`src/rtl/split_arbiter_2.sv`:
```
// Round-robin scheduler sharing one 2-way split stage among N_REQ requesters.
// Captures the winner's payload, drives both branches, collects both frees (or times out), then frees the requester.
module split_arbiter_2 #(
    parameter int unsigned DATA_WIDTH = 32,
    parameter int unsigned N_REQ      = 4,
    parameter int unsigned TIMEOUT    = 255
) (
    input  logic                          clk,
    input  logic                          rst,
    input  logic [N_REQ-1:0]              i_drive,
    input  logic [N_REQ*DATA_WIDTH-1:0]   i_data,
    output logic [N_REQ-1:0]              o_free,
    output logic                          o_driveNext0,
    output logic                          o_driveNext1,
    output logic [DATA_WIDTH-1:0]         o_data0,
    output logic [DATA_WIDTH-1:0]         o_data1,
    input  logic                          i_freeNext0,
    input  logic                          i_freeNext1,
    output logic [$clog2(N_REQ)-1:0]      o_grant_id,
    output logic                          o_busy,
    output logic                          o_timeout,
    output logic [7:0]                    o_err_cnt,
    output logic [N_REQ-1:0]              o_overrun
);

    localparam int unsigned GW = $clog2(N_REQ);
    localparam int unsigned TW = (TIMEOUT > 1) ? $clog2(TIMEOUT + 1) : 1;

    typedef enum logic [3:0] {
        S_IDLE  = 4'b0001,
        S_ISSUE = 4'b0010,
        S_WAIT  = 4'b0100,
        S_REL   = 4'b1000
    } state_e;

    state_e                  state_q, state_d;
    logic [N_REQ-1:0]        pending_q, pending_d;
    logic [N_REQ-1:0]        overrun_q, overrun_d;
    logic [N_REQ-1:0]        free_q, free_d;
    logic [N_REQ-1:0]        rel_vec;
    logic                    f0_q, f0_d, f1_q, f1_d;
    logic [TW-1:0]           timer_q, timer_d;
    logic [DATA_WIDTH-1:0]   data_q, data_d;
    logic [GW-1:0]           grant_q, grant_d;
    logic [GW-1:0]           last_q, last_d;
    logic [GW-1:0]           pick, idx;
    logic                    pick_vld;
    logic                    timeout_q, timeout_d;
    logic [7:0]              err_q, err_d;
    logic                    busy_q, busy_d;
    logic                    drive_q, drive_d;

    // Round-robin search starting one past the last granted requester
    always_comb begin
        pick     = '0;
        pick_vld = 1'b0;
        idx      = '0;
        for (int unsigned i = 1; i <= N_REQ; i++) begin
            idx = GW'((32'(last_q) + i) % N_REQ);
            if (!pick_vld && pending_q[idx]) begin
                pick     = idx;
                pick_vld = 1'b1;
            end
        end
    end

    always_comb begin
        rel_vec = '0;
        if (state_q == S_REL) rel_vec[grant_q] = 1'b1;
    end

    // Next-state and registered-output decode
    always_comb begin
        state_d   = state_q;
        grant_d   = grant_q;
        last_d    = last_q;
        data_d    = data_q;
        f0_d      = f0_q;
        f1_d      = f1_q;
        timer_d   = timer_q;
        timeout_d = timeout_q;
        err_d     = err_q;
        // A new drive in the release cycle wins over the clear
        pending_d = (pending_q & ~rel_vec) | i_drive;
        overrun_d = overrun_q | (i_drive & pending_q & ~rel_vec);

        unique case (state_q)
            S_IDLE: begin
                if (pick_vld) begin
                    grant_d = pick;
                    for (int unsigned k = 0; k < N_REQ; k++) begin
                        if (pick == GW'(k)) data_d = i_data[k*DATA_WIDTH +: DATA_WIDTH];
                    end
                    state_d = S_ISSUE;
                end
            end
            S_ISSUE: begin
                f0_d    = 1'b0;
                f1_d    = 1'b0;
                timer_d = TW'(TIMEOUT);
                state_d = S_WAIT;
            end
            S_WAIT: begin
                f0_d    = f0_q | i_freeNext0;
                f1_d    = f1_q | i_freeNext1;
                timer_d = timer_q - TW'(1);
                if (f0_d && f1_d) begin
                    state_d = S_REL;
                end else if ((TIMEOUT != 0) && (timer_q == TW'(1))) begin
                    state_d   = S_REL;
                    timeout_d = 1'b1;
                    if (err_q != 8'hFF) err_d = err_q + 8'd1;
                end
            end
            S_REL: begin
                last_d  = grant_q;
                state_d = S_IDLE;
            end
            default: state_d = S_IDLE;
        endcase

        busy_d  = (state_d != S_IDLE);
        drive_d = (state_d == S_ISSUE);
        free_d  = '0;
        if (state_d == S_REL) free_d[grant_q] = 1'b1;
    end

    always_ff @(posedge clk or negedge rst) begin
        if (!rst) begin
            state_q   <= S_IDLE;
            pending_q <= '0;
            overrun_q <= '0;
            free_q    <= '0;
            f0_q      <= 1'b0;
            f1_q      <= 1'b0;
            timer_q   <= '0;
            data_q    <= '0;
            grant_q   <= '0;
            last_q    <= GW'(N_REQ - 1);
            timeout_q <= 1'b0;
            err_q     <= '0;
            busy_q    <= 1'b0;
            drive_q   <= 1'b0;
        end else begin
            state_q   <= state_d;
            pending_q <= pending_d;
            overrun_q <= overrun_d;
            free_q    <= free_d;
            f0_q      <= f0_d;
            f1_q      <= f1_d;
            timer_q   <= timer_d;
            data_q    <= data_d;
            grant_q   <= grant_d;
            last_q    <= last_d;
            timeout_q <= timeout_d;
            err_q     <= err_d;
            busy_q    <= busy_d;
            drive_q   <= drive_d;
        end
    end

    assign o_free       = free_q;
    assign o_driveNext0 = drive_q;
    assign o_driveNext1 = drive_q;
    assign o_data0      = data_q;
    assign o_data1      = data_q;
    assign o_grant_id   = grant_q;
    assign o_busy       = busy_q;
    assign o_timeout    = timeout_q;
    assign o_err_cnt    = err_q;
    assign o_overrun    = overrun_q;

endmodule

```
`config.mk`:
```
export PLATFORM = asap7
export DESIGN_NAME = split_arbiter_2
export DESIGN_NICKNAME = d
export VERILOG_FILES = /design/src/rtl/split_arbiter_2.sv
export SDC_FILE = /design/constraint.sdc
export NUM_CORES = 1
export LEC_CHECK = 0
export BUFFER_PORTS_ARGS = -buffer_cell BUFx2_ASAP7_75t_R
export CAP_MARGIN = 40
export CORE_MARGIN = 1
export CORE_UTILIZATION = 47
export CORNER = TC
export DETAILED_ROUTE_END_ITERATION = 8
export PLACE_DENSITY = 0.78
export SKIP_CTS_REPAIR_TIMING = 1
export SLEW_MARGIN = 5
export SYNTH_ARGS = -nofsm -noshare
export SYNTH_HDL_FRONTEND = slang
export SYNTH_SLANG_ARGS = --single-unit
```
`constraint.sdc`:
```
# times in ps, capacitances in fF
create_clock -name clk -period 560 [get_ports clk]
set_input_delay 112 -clock clk [delete_from_list [all_inputs] [get_ports clk]]
set_output_delay 112 -clock clk [all_outputs]
set_load 0.5 [all_outputs]
```
# After elaboration in Yosys (flattened, before gate mapping)

Cells that the tools add are included.

Bits in registers: 73
Bits of input ports: 136
Word-level logic and storage cells: 93

Add/sub/neg operators: 6
$lt $le $gt $ge: 6
Eq/ne operators: 12
Multiplexer cells: 31
Bitwise operators: 9
Reductions and logical operators: 15

Operator list:

| kind                                                                          | number |
|---|---|
| 32-bit 2-to-1 mux                                                             | 4 |
| 4-bit 2-to-1 mux                                                              | 5 |
| 8-bit case mux with 2 select lines                                            | 1 |
| 2-bit by 3-bit less-than comparator with 1-bit output (second input constant) | 5 |
| 4-bit AND                                                                     | 3 |
| 4-bit case mux with 3 select lines                                            | 1 |
| 1-bit 2-to-1 mux                                                              | 9 |
| 8-bit by 1-bit adder with 8-bit output (second input constant)                | 1 |
| 1-bit binary-select mux with 2-bit select                                     | 4 |
| 4-bit by 2-bit equality test with 1-bit output (second input constant)        | 2 |
| 4-bit equality test (second input constant)                                   | 2 |
| 8-bit by 1-bit equality test with 1-bit output (second input constant)        | 1 |
| 2-bit 2-to-1 mux                                                              | 4 |
| 8-bit != test (second input constant)                                         | 1 |
| 4-bit bitwise OR                                                              | 2 |
| 8-bit by 1-bit subtractor with 8-bit output (second input constant)           | 1 |
| 3-bit AND reduction                                                           | 2 |
| 1-bit logical AND                                                             | 5 |
| 2-bit by 1-bit adder with 2-bit output (second input constant)                | 2 |
| 2-bit adder (second input constant)                                           | 2 |
| 2-bit equality test (second input constant)                                   | 2 |
| 4-bit by 1-bit equality test with 1-bit output (second input constant)        | 1 |
| 4-bit by 3-bit equality test with 1-bit output (second input constant)        | 1 |
| 4-bit by 1-bit != test with 1-bit output (second input constant)              | 1 |
| 13 further kinds                                                              | 17 |

# Logic depth before layout (Yosys ltp)

Gate-level depths: netlist of run 1.

Word-level depth: 18
Depth in mapped cells: 8
Depth with buffers taken out: 6

# Worst setup path before layout of run 1

No wires, ideal clock.

Path kind: register to register
Start point: register timer_q[3]
End point: register err_q[5] (netlist: o_err_cnt[5])
Setup time: 24.5 ps
Arrival: 271.1 ps
Data required time: 535.5 ps
Slack: 264.4 ps
Stages on the path, launching flop included: 7
Path buffers: 0
Cells stage by stage: DFFASRHQNx1 -> AND4x2 -> AND5x2 -> AND5x2 -> NAND3x2 -> OR3x1 -> XNOR2x1

Cells in the longest elaborated chain, start to end: 2

Ends and longest elaborated chain:

| element                                        | line | source |
|---|---|---|
| start: declaration                             | 42   | `logic [TW-1:0] timer_q, timer_d;` |
| start signal: assignment                       | 151  | `timer_q <= timer_d;` |
| 8-bit by 1-bit equality test with 1-bit output | 109  | `end else if ((TIMEOUT != 0) && (timer_q == TW'(1))) begin` |
| 4-bit AND reduction (no line)                  | --   |  |
| end signal: assignment                         | 156  | `err_q <= err_d;` |
| end: declaration                               | 49   | `logic [7:0] err_q, err_d;` |

Every way passes these cells.
A chain may end at the register's enable or synchronous reset.

# Worst setup path in the final report of run 1

Start point: register pending_q[2]
End point: register data_q[23] (netlist: o_data0[23])

Cells in the longest elaborated chain, start to end: 16
Elaborated cells between the ends (all ways): 31

Ends and longest elaborated chain:

| element                                        | line | source |
|---|---|---|
| start: declaration                             | 37   | `logic [N_REQ-1:0] pending_q, pending_d;` |
| start signal: assignment                       | 146  | `pending_q <= pending_d;` |
| 1-bit binary-select mux with 2-bit select      | 60   | `if (!pick_vld && pending_q[idx]) begin` |
| 1-bit 2-to-1 mux (implied by the code)         | 60   |  |
| 1-bit 2-to-1 mux                               | 60   |  |
| 1-bit zero test                                | 60   |  |
| 1-bit logical AND                              | 60   |  |
| 1-bit 2-to-1 mux                               | 60   |  |
| 1-bit zero test                                | 60   |  |
| 1-bit logical AND                              | 60   |  |
| 1-bit 2-to-1 mux                               | 60   |  |
| 1-bit zero test                                | 60   |  |
| 1-bit logical AND                              | 60   |  |
| 2-bit 2-to-1 mux                               | 60   |  |
| 2-bit by 1-bit equality test with 1-bit output | 92   | `if (pick == GW'(k)) data_d = i_data[k*DATA_WIDTH +: DATA_WIDTH];` |
| 32-bit 2-to-1 mux (3 in series)                | 92   |  |
| end signal: assignment                         | 152  | `data_q <= data_d;` |
| end: declaration                               | 43   | `logic [DATA_WIDTH-1:0] data_q, data_d;` |

Several ways; a longest one is shown, not always the timed one. The select of a mux whose other input is x is not followed.

==> flow_summary_export.csv, run 1 <==
group,metric,value,unit
final_layout,fillers,768,
worst_hold_path,hold_path.class,"reg -> reg",
final_layout,insertedDiodeCount,0,
final_layout,finalNonFillerCells,843,
critical_path,worst-path-buf-inv,0,
power,seq_power_share,0.263,
placement,io_buffers,221,
worst_hold_path,whs_path_depth,1,
cts,clk_pin_slew,22,ps
final_layout,multi_input_area,30.98,um^2
placement,hpwl,1321,um
power,p_leak,65.50,nW
route,wl_per_cell,2.018,um
global_routing,overflow,0,
critical_path,crit_chain,"AND4x1, OR5x1, NOR2x2, OA21x2, AO221x1",
timing,fmax,2593,MHz
cts,cts.sinks,72,
power,clkPwrFrac,0.126,
timing,hold_violations,0,
route,dr.first_iter.drc_count,139,
power,p_per_area,10140,nW/um^2
timing,post-route-period-util,0.6886,
global_routing,gr-usage-all-layers,0.1057,
route,drc,0,
global_routing,grt_pass1_wl,2651,um
synth,ys.flop_type,"DFFASRHQNx1",
die,design.die.area,194.5,um^2
status,outcome,"completed",
synth,synth_cell_type_count,34,
placement,gp_congestion,0.5677,
synth,synth_area_leaders,"DFFASRHQNx1, OA21x2, BUFx2",
synth,synth_seq_cells,72,
final_layout,postLayoutCoreUtil,0.6236,
power,ir_drop,2.759,mV
route,ant_nets,0,
timing,final.setup_skew,4.328,ps
timing,rsz0062_at_grt,"false",
route,vias_per_cell,6.707,
timing,setup_violations,0,
power,p_switching,0.3326,mW
critical_path,crit_cells,5,
placement,dp_cells,828,
timing,timing.hold.ws,56.32,ps
placement,dpl-instance-area,84.17,um^2
die,core_area,137.9,um^2
route,finalWirelength,1701,um
critical_path,crit_path_start_kind,"flop",
power,intPower,0.5396,mW
global_routing,grt_start_max_net_pins,54,
synth,synth_area_leader_cell,"DFFASRHQNx1",
final_layout,syn_to_final_growth,28.18,%
route,first_pass_iters,4,
final_layout,ff_latch_area,27.29,um^2
timing,worst_slew_pin_slew,260.8,ps
route,vias,5654,
synth,synth_cells,515,
die,rows,43,
cts,htreeDepth,3,
critical_path,cp_top_family,"simple AND/OR/NAND/NOR gates",
cts,insertion_delay,63,ps
critical_path,cpMaxStageDelayCell,"OR5x1",
flow_run,drv_cap,0,
die,io_pins,222,
cts,cts_root_buf,"BUFx4",
critical_path,critPathMaxStageDelay,100,ps
critical_path,worstSetupEndpointType,"flop",
global_routing,grt_pass1_vias,5715,
power,combPwrFrac,0.612,
die,die_width,13.95,um
critical_path,critical_path_required,605,ps
final_layout,nets,889,
power,swShare,0.3813,
critical_path,worstSetupPathType,"reg -> reg",
cts,cts_made_buffers,9,
synth,syn_area_per_cell,0.1303,um^2
critical_path,cp.arrival,430,ps
synth,syn-cell-area,67.10,um^2
cts,clock_path_buffers,2,
final_layout,drive_gt1_frac,0.4927,
critical_path,worstPathMaxFanout,32,
synth,async_reset_ff_frac,1.000,
synth,synth-seq-area-share,0.4068,
timing,finalSetupTns,0,ps
critical_path,ff2ff_path_depth,5,
timing,period_needed,385.6,ps
die,die_y,13.95,um
final_layout,fin_area,86.01,um^2
die,initial_utilization,0.4865,
cts,tritoncts,"done",
synth,synth_warnings,1,
synth,yosys.area.top_type_share,0.4068,
timing,slew_headroom,0.1850,
timing,slew_viol_final,0,
-- cell families (layout without fill, tap and decap cells) --
| kind of cell | count (synthesis) | after routing | share of synthesized area |
|---|---|---|---|
| compound gates | 194 | 194 | 0.3110 |
| xor+xnor | 4 | 4 | 0.009778 |
| buf+inv | 148 | 319 | 0.1308 |
| flops | 72 | 72 | 0.4068 |
| other cells | 1 | 72 | 0.0006519 |
| simple gates | 96 | 96 | 0.1410 |
-- routing by layer --
layer  GRT usage  routed length, um  up-vias
M2        0.2064                558     2958
M6             0                  3        0
M1             -                  -     2147
M3        0.2024                780      432
M5       0.05453                120        3
M7             0                  0        -
M4       0.06045                238      114
-- power by group through the flow --
stage | Clock, mW | Sequential [mW] | Combinational [mW]
final | 0.110 | 0.229 | 0.534
after global routing | 0.116 | 0.231 | 0.561
after CTS | 0.110 | 0.229 | 0.535
after detailed placement | 0 | 0.233 | 0.534
after global placement | 0 | 0.233 | 0.527
after floorplan | 0 | 0.226 | 0.460
-- per-stage QoR --
stage	setup slack (ps)	power (mW)
3_3_place_gp	172.6	0.7594
3_5_place_dp	179.5	0.7669
2_1_floorplan	264.4	0.6859
6_report	174.4	0.8723
5_1_grt	162.6	0.9081
4_1_cts	181.2	0.8744
-- flip-flops by register name, indices dropped and copies added (netlist names), 2 cells and up --
signal,flops
state_q,3
o_grant_id,2
pending_q,4
o_free,4
timer_q,8
o_data0,32
last_q,2
o_err_cnt,8
o_overrun,4
-- layout make-up --
class | count | share of cell area
Tap cell | 86 | 0.02916
Sequential cell | 72 | 0.3173
Multi-Input combinational cell | 294 | 0.3602
Tie cell | 72 | 0.03662
Clock buffer | 14 | 0.02034
Timing Repair Buffer | 228 | 0.1958
Inverter | 76 | 0.03950
Clock inverter | 1 | 0.001017
-- placed cells by master, fill, tap and decap left out --
cell type / count
BUFx2: 222
OA21x2: 106
INVx1: 73
DFFASRHQNx1: 72
TIEHIx1: 72
AND3x1: 42
AO21x1: 42
AO221x1: 32
NAND2x1: 9
OR3x1: 9
BUFx4: 9
AND2x2: 7
NOR2x1: 7
BUFx3: 6
AND4x1: 5
OAI21x1: 5
AOI21x1: 5
OR2x2: 4
BUFx10: 3
INVx2: 2
AND4x2: 2
AND5x2: 2
OR5x1: 2
INVx4: 2
NAND3x1: 2
OR4x1: 2
AOI22x1: 2
XNOR2x2: 2
BUFx8: 2
AO22x1: 1
OR2x4: 1
XOR2x2: 1
AO32x1: 1
NOR2x2: 1
NAND3x2: 1
XNOR2x1: 1
-- worst register-to-register path, stage delays in order, from the launching register on --
cell         delay [ps]
DFFASRHQNx1          88
AND4x1               30
OR5x1               100
NOR2x2               78
OA21x2               53
AO221x1              20
-- cell usage after synthesis, types with 4 or more instances --
| master | n |
|---|---|
| NOR2x1 | 7 |
| INVx1 | 73 |
| OR2x2 | 4 |
| BUFx2 | 67 |
| AND4x1 | 5 |
| OA21x2 | 106 |
| AND2x2 | 7 |
| OR3x1 | 9 |
| AO21x1 | 42 |
| DFFASRHQNx1 | 72 |
| NAND2x1 | 9 |
| BUFx3 | 4 |
| AO221x1 | 32 |
| AND3x1 | 42 |
| AOI21x1 | 5 |
| OAI21x1 | 5 |
-- final timing paths --
check,startpoint,to,slack [ps]
max,pending_q[2],o_data0[23],174
min in group asynchronous,rst,o_data0[8],85
min,o_timeout,o_timeout,56
max in group asynchronous,rst,timer_q[5],330
min reg2reg,o_timeout,o_timeout,56
max reg2reg,pending_q[2],o_data0[23],174
Note: power is estimated with default switching activity, not from simulation.
==> run 2, diff against run 1 <==
--- a/config.mk
+++ b/config.mk
@@ -8,10 +8,10 @@
 export BUFFER_PORTS_ARGS = -buffer_cell BUFx2_ASAP7_75t_R
 export CAP_MARGIN = 40
 export CORE_MARGIN = 1
-export CORE_UTILIZATION = 47
+export CORE_UTILIZATION = 45
 export CORNER = TC
 export DETAILED_ROUTE_END_ITERATION = 8
-export PLACE_DENSITY = 0.78
+export PLACE_DENSITY = 0.79
 export SKIP_CTS_REPAIR_TIMING = 1
 export SLEW_MARGIN = 5
 export SYNTH_ARGS = -nofsm -noshare
==> constraint.sdc (replaced) <==
# times in ps, capacitances in fF
create_clock -name clk -period 340 [get_ports clk]
set_input_delay 68 -clock clk [delete_from_list [all_inputs] [get_ports clk]]
set_output_delay 68 -clock clk [all_outputs]
set_load 0.5 [all_outputs]
==> run 2 against run 1 <==
Against the previous run:
- clock skew increased by 0.16 ps
- global-route usage decreased by 0.12 points
- final area increased by 1.3%
- die area increased by 3.8%
- wire length increased by 1.2%
- first-iteration DRC count decreased by 32%
- sequential power increased by 66%
- core utilization decreased by 2.0 points
- combinational power increased by 68%
- worst hold slack got worse by 34 ps
- count of clock-buffer cells in the layout increased by 2
- register-to-register slack got worse by 150 ps
==> flow_summary_export.csv, run 2 (synthesis gave the netlist of run 1 again) <==
group,metric,value,unit
critical_path,timing.rr.start,"pending_q[1]",
global_routing,overflow,0,
final_layout,final_common_cell,"BUFx2",
final_layout,fin_area,87.12,um^2
route,vias,5776,
timing,rsz0062_at_grt,"false",
placement,gp_congestion,0.5941,
power,p_leak,67.05,nW
timing,worst_slew_pin_slew,143.8,ps
timing,final.setup_skew,4.492,ps
cts,tritoncts,"done",
critical_path,cp.arrival,356,ps
route,wl_m3,766,um
global_routing,gr-usage-all-layers,0.1045,
final_layout,insertedDiodeCount,0,
route,finalWirelength,1722,um
final_layout,multi_input_area,30.98,um^2
critical_path,endpoint,"o_data0[11]",
cts,cts.sinks,72,
cts,cts_made_buffers,9,
final_layout,ff_latch_area,27.29,um^2
placement,hpwl,1374,um
cts,insertion_delay,63,ps
critical_path,crit_path_start_kind,"flop",
final_layout,postLayoutCoreUtil,0.6035,
status,outcome,"completed",
flow_run,drv_cap,0,
cts,htreeDepth,3,
route,drc,0,
die,rows,44,
critical_path,reg2reg_slack,28,ps
final_layout,drive_gt1_frac,0.4987,
final_layout,layout_common_cells,"BUFx2, OA21x2, INVx1",
timing,hold_violations,0,
timing,slew_headroom,0.5507,
placement,pre_cts_slack,32.10,ps
critical_path,critical_path_required,384,ps
timing,fin_ws,28.28,ps
final_layout,fillers,767,
global_routing,grt_start_max_net_pins,39,
placement,dpl-instance-area,84.99,um^2
critical_path,r2r-end,"o_data0[11]",
final_layout,largest_reg_flops,32,
die,die_width,14.21,um
timing,period_needed,311.7,ps
critical_path,worstSetupPathType,"reg -> reg",
global_routing,grt_pass1_vias,5754,
route,wl_per_cell,2.016,um
final_layout,syn_to_final_growth,29.84,%
cts,cts_root_buf,"BUFx4",
route,vias_per_cell,6.763,
placement,io_buffers,221,
timing,finalSetupTns,0,ps
power,finalPower,1.478,mW
route,dr.first_iter.drc_count,95,
route,first_pass_iters,4,
power,ir_drop,4.573,mV
cts,clock_path_buffers,2,
die,die_y,14.21,um
die,design.die.area,201.9,um^2
critical_path,worstSetupEndpointType,"flop",
route,ant_nets,0,
critical_path,ff2ff_path_depth,6,
final_layout,nets,897,
cts,clk_pin_slew,23,ps
route,wl_m2,569,um
worst_hold_path,hold_path.class,"in -> async",
global_routing,grt_pass1_wl,2666,um
timing,slew_viol_final,0,
die,core_area,144.3,um^2
critical_path,crit_start,"pending_q[1]",
die,initial_utilization,0.4648,
die,io_pins,222,
timing,setup_violations,0,
timing,post-route-period-util,0.9168,
route,route.m4.wl,277,um
timing,fmax,3208,MHz
critical_path,worstPathMaxFanout,32,
power,p_per_area,16970,nW/um^2
[run 2: worst min path at each step]
stage	startpoint	end	cells after the start
finish	rst	o_err_cnt[5]	1
global route	rst	o_err_cnt[5]	1
CTS	i_drive[1]	o_overrun[1]	2
detailed placement	o_timeout	o_timeout	1
global placement	o_timeout	o_timeout	1
floorplan	rst	last_q[0]	0
[run 2: routing by layer]
layer / vias up / share of wire / track usage
M3: 473 / 0.44 / 0.1964
M4: 112 / 0.16 / 0.06415
M6: 0 / 0 / 0
M1: 2163 / - / -
M5: 0 / 0.063 / 0.04455
M7: - / 0 / 0
M2: 3028 / 0.33 / 0.2115
[run 2: critical path, stage by stage (launching register included)]
cell	delay (ps)
DFFASRHQNx1	75
INVx1	28
AOI22x1	26
OA21x2	28
AND2x2	68
AO21x1	36
AO221x1	26
[run 2: where the power goes]
group | internal, mW | switching [mW] | total, mW
clock | 0.116 | 0.0834 | 0.200
sequential | 0.337 | 0.0425 | 0.379
combinational | 0.472 | 0.427 | 0.899
[run 2: cell type report]
class / count / area share
sequential: 72 / 0.3133
clock buffer: 16 / 0.02444
tie: 72 / 0.03615
tap: 88 / 0.02946
timing repair buffer: 236 / 0.2020
inverter: 76 / 0.03900
multi-input combinational: 294 / 0.3556
[run 2: metrics by stage]
step                hold WS [ps]  std cells
floorplan                  41.33        586
global placement           55.97        838
detailed placement         56.16        838
CTS                        23.50        854
global route               20.46        854
finish                     22.55        854
==> run 3, diff against run 2 <==
--- a/config.mk
+++ b/config.mk
@@ -8,10 +8,11 @@
 export BUFFER_PORTS_ARGS = -buffer_cell BUFx2_ASAP7_75t_R
 export CAP_MARGIN = 40
 export CORE_MARGIN = 1
-export CORE_UTILIZATION = 45
+export CORE_UTILIZATION = 46
 export CORNER = TC
+export CTS_BUF_LIST = BUFx8_ASAP7_75t_R
 export DETAILED_ROUTE_END_ITERATION = 8
-export PLACE_DENSITY = 0.79
+export PLACE_DENSITY = 0.8
 export SKIP_CTS_REPAIR_TIMING = 1
 export SLEW_MARGIN = 5
 export SYNTH_ARGS = -nofsm -noshare
==> run 3 against run 2 <==
Against the previous run:
- via count is 0.57% higher
- clock power down 6%
- clock skew is 0.27 ps lower
- final area unchanged
- wire length is 1.4% lower
- critical path type unchanged
- largest cell class unchanged
==> flow_summary_export.csv, run 3 (synthesis gave the netlist of run 1 again) <==
group,metric,value,unit
status,outcome,"completed",
worst_hold_path,holdPathEnd,"f0_q",
timing,period_needed,310.5,ps
timing,rsz0062_at_grt,"false",
critical_path,reg2reg_slack,30,ps
final_layout,postLayoutCoreUtil,0.6089,
timing,hold_violations,0,
placement,hpwl,1362,um
power,p_switching,0.5610,mW
final_layout,insertedDiodeCount,0,
timing,final.setup_skew,4.226,ps
power,intPower,0.9099,mW
critical_path,worstPathMaxFanout,32,
die,die_y,14.08,um
timing,setup_violations,0,
critical_path,worstSetupPathType,"reg -> reg",
critical_path,critPathMaxStageDelay,74,ps
power,ir_drop,5.693,mV
route,wl_per_cell,1.986,um
route,first_pass_iters,3,
final_layout,syn_to_final_growth,29.84,%
final_layout,largest_reg_flops,32,
final_layout,nets,898,
flow_run,drv_cap,0,
critical_path,worstSetupEndpointType,"flop",
final_layout,final_common_cell,"BUFx2",
cts,clock_path_buffers,2,
critical_path,r2r-end,"o_data0[8]",
timing,finalSetupTns,0,ps
cts,tritoncts,"done",
global_routing,grt_pass1_vias,5583,
die,io_pins,222,
global_routing,grt_start_max_net_pins,39,
power,finalPower,1.471,mW
critical_path,ff2ff_path_depth,7,
power,clkPwrFrac,0.128,
die,initial_utilization,0.4690,
global_routing,grt_pass1_wl,2660,um
global_routing,gr-usage-all-layers,0.1044,
worst_hold_path,hold_path.class,"in -> reg",
die,rows,44,
route,vias_per_cell,6.794,
power,p_per_area,16880,nW/um^2
final_layout,layout_common_cells,"BUFx2, OA21x2, INVx1",
critical_path,critical_path_required,374,ps
timing,slew_headroom,0.4530,
route,finalWirelength,1698,um
cts,clk_pin_slew,16,ps
critical_path,timing.rr.start,"pending_q[3]",
power,p_leak,66.97,nW
cts,cts_made_buffers,9,
route,vias,5809,
timing,slew_viol_final,0,
route,ant_nets,0,
worst_hold_path,whs_path_depth,2,
critical_path,crit_chain,"INVx1, NAND2x1, AO21x1, BUFx3, AND3x1, OA21x2, AO221x1",
cts,insertion_delay,54,ps
route,dr.first_iter.drc_count,167,
power,swShare,0.3814,
critical_path,crit_path_start_kind,"flop",
cts,htreeDepth,3,
die,die_width,14.08,um
final_layout,drive_gt1_frac,0.4980,
placement,io_buffers,221,
power,combPwrFrac,0.613,
placement,gp_congestion,0.6027,
die,design.die.area,198.2,um^2
critical_path,cp.arrival,345,ps
route,drc,0,
cts,cts_root_buf,"BUFx8",
timing,worst_slew_pin_slew,175.0,ps
die,core_area,143.1,um^2
worst_hold_path,hp-start,"i_freeNext0",
global_routing,overflow,0,
critical_path,cpMaxStageDelayCell,"DFFASRHQNx1",
power,seq_power_share,0.259,
timing,fmax,3221,MHz
cts,cts.sinks,72,
timing,post-route-period-util,0.9132,
## run 3: cell count changes in the layout (fill, tap and decap cells not counted), sizes merged
cell,delta
INV,+7
BUF,-6
## run 3: cell type report
type / instances / area (um^2)
Tap cell: 88 / 2.566
Clock buffer: 9 / 1.575
Tie cell: 72 / 3.149
Clock inverter: 7 / 0.4666
Timing Repair Buffer: 237 / 17.69
Fill cell: 755 / 55.94
Inverter: 76 / 3.397
Multi-Input combinational cell: 294 / 30.98
Sequential cell: 72 / 27.29
## run 3: worst max-delay path by stage
stage	cells past startpoint	endpoint	slack (ps)	startpoint
5_1_grt	7	o_data0[19]	23	pending_q[1]
4_1_cts	6	o_err_cnt[5]	34	timer_q[3]
6_report	7	o_data0[8]	30	pending_q[3]
3_3_place_gp	6	o_err_cnt[5]	37	o_err_cnt[4]
2_1_floorplan	6	o_err_cnt[5]	44	timer_q[3]
3_5_place_dp	6	o_err_cnt[5]	32	timer_q[3]
## run 3: routing by layer
metal  GRT usage  part of all wire  wire length, um  up-vias
M1             -                 -                -     2167
M2        0.2170              0.34              576     3066
M3        0.1938              0.45              758      471
M4       0.05828              0.15              254      105
M5       0.04857             0.063              107        0
M6             0                 0                0        0
M7             0                 0                0        -
## run 3: power by group through the flow
stage | Combinational [mW] | Clock (mW) | Sequential [mW]
after detailed placement | 0.906 | 0 | 0.386
after global placement | 0.895 | 0 | 0.384
after global routing | 0.949 | 0.198 | 0.385
after CTS | 0.907 | 0.190 | 0.381
final | 0.902 | 0.188 | 0.381
after floorplan | 0.757 | 0 | 0.372
## run 3: through the flow
step | setup WS (ps) | instances | hold WS, ps | instance area (um^2)
global placement | 37.06 | 839 | 56.22 | 85.07
finish | 29.53 | 855 | 35.98 | 87.12
CTS | 33.99 | 855 | 34.93 | 87.12
global route | 23.04 | 855 | 32.67 | 87.12
detailed placement | 32.28 | 839 | 55.87 | 85.07
floorplan | 44.37 | 586 | 41.33 | 70.20
## run 3: worst max-delay path: cells and delay by family (launching register included)
| family | cells | cell delay [ps] |
|---|---|---|
| buffers and inverters | 2 | 71 |
| and+or+nand+nor | 2 | 61 |
| DFF | 1 | 74 |
| AOI/OAI and AO/OA | 3 | 67 |
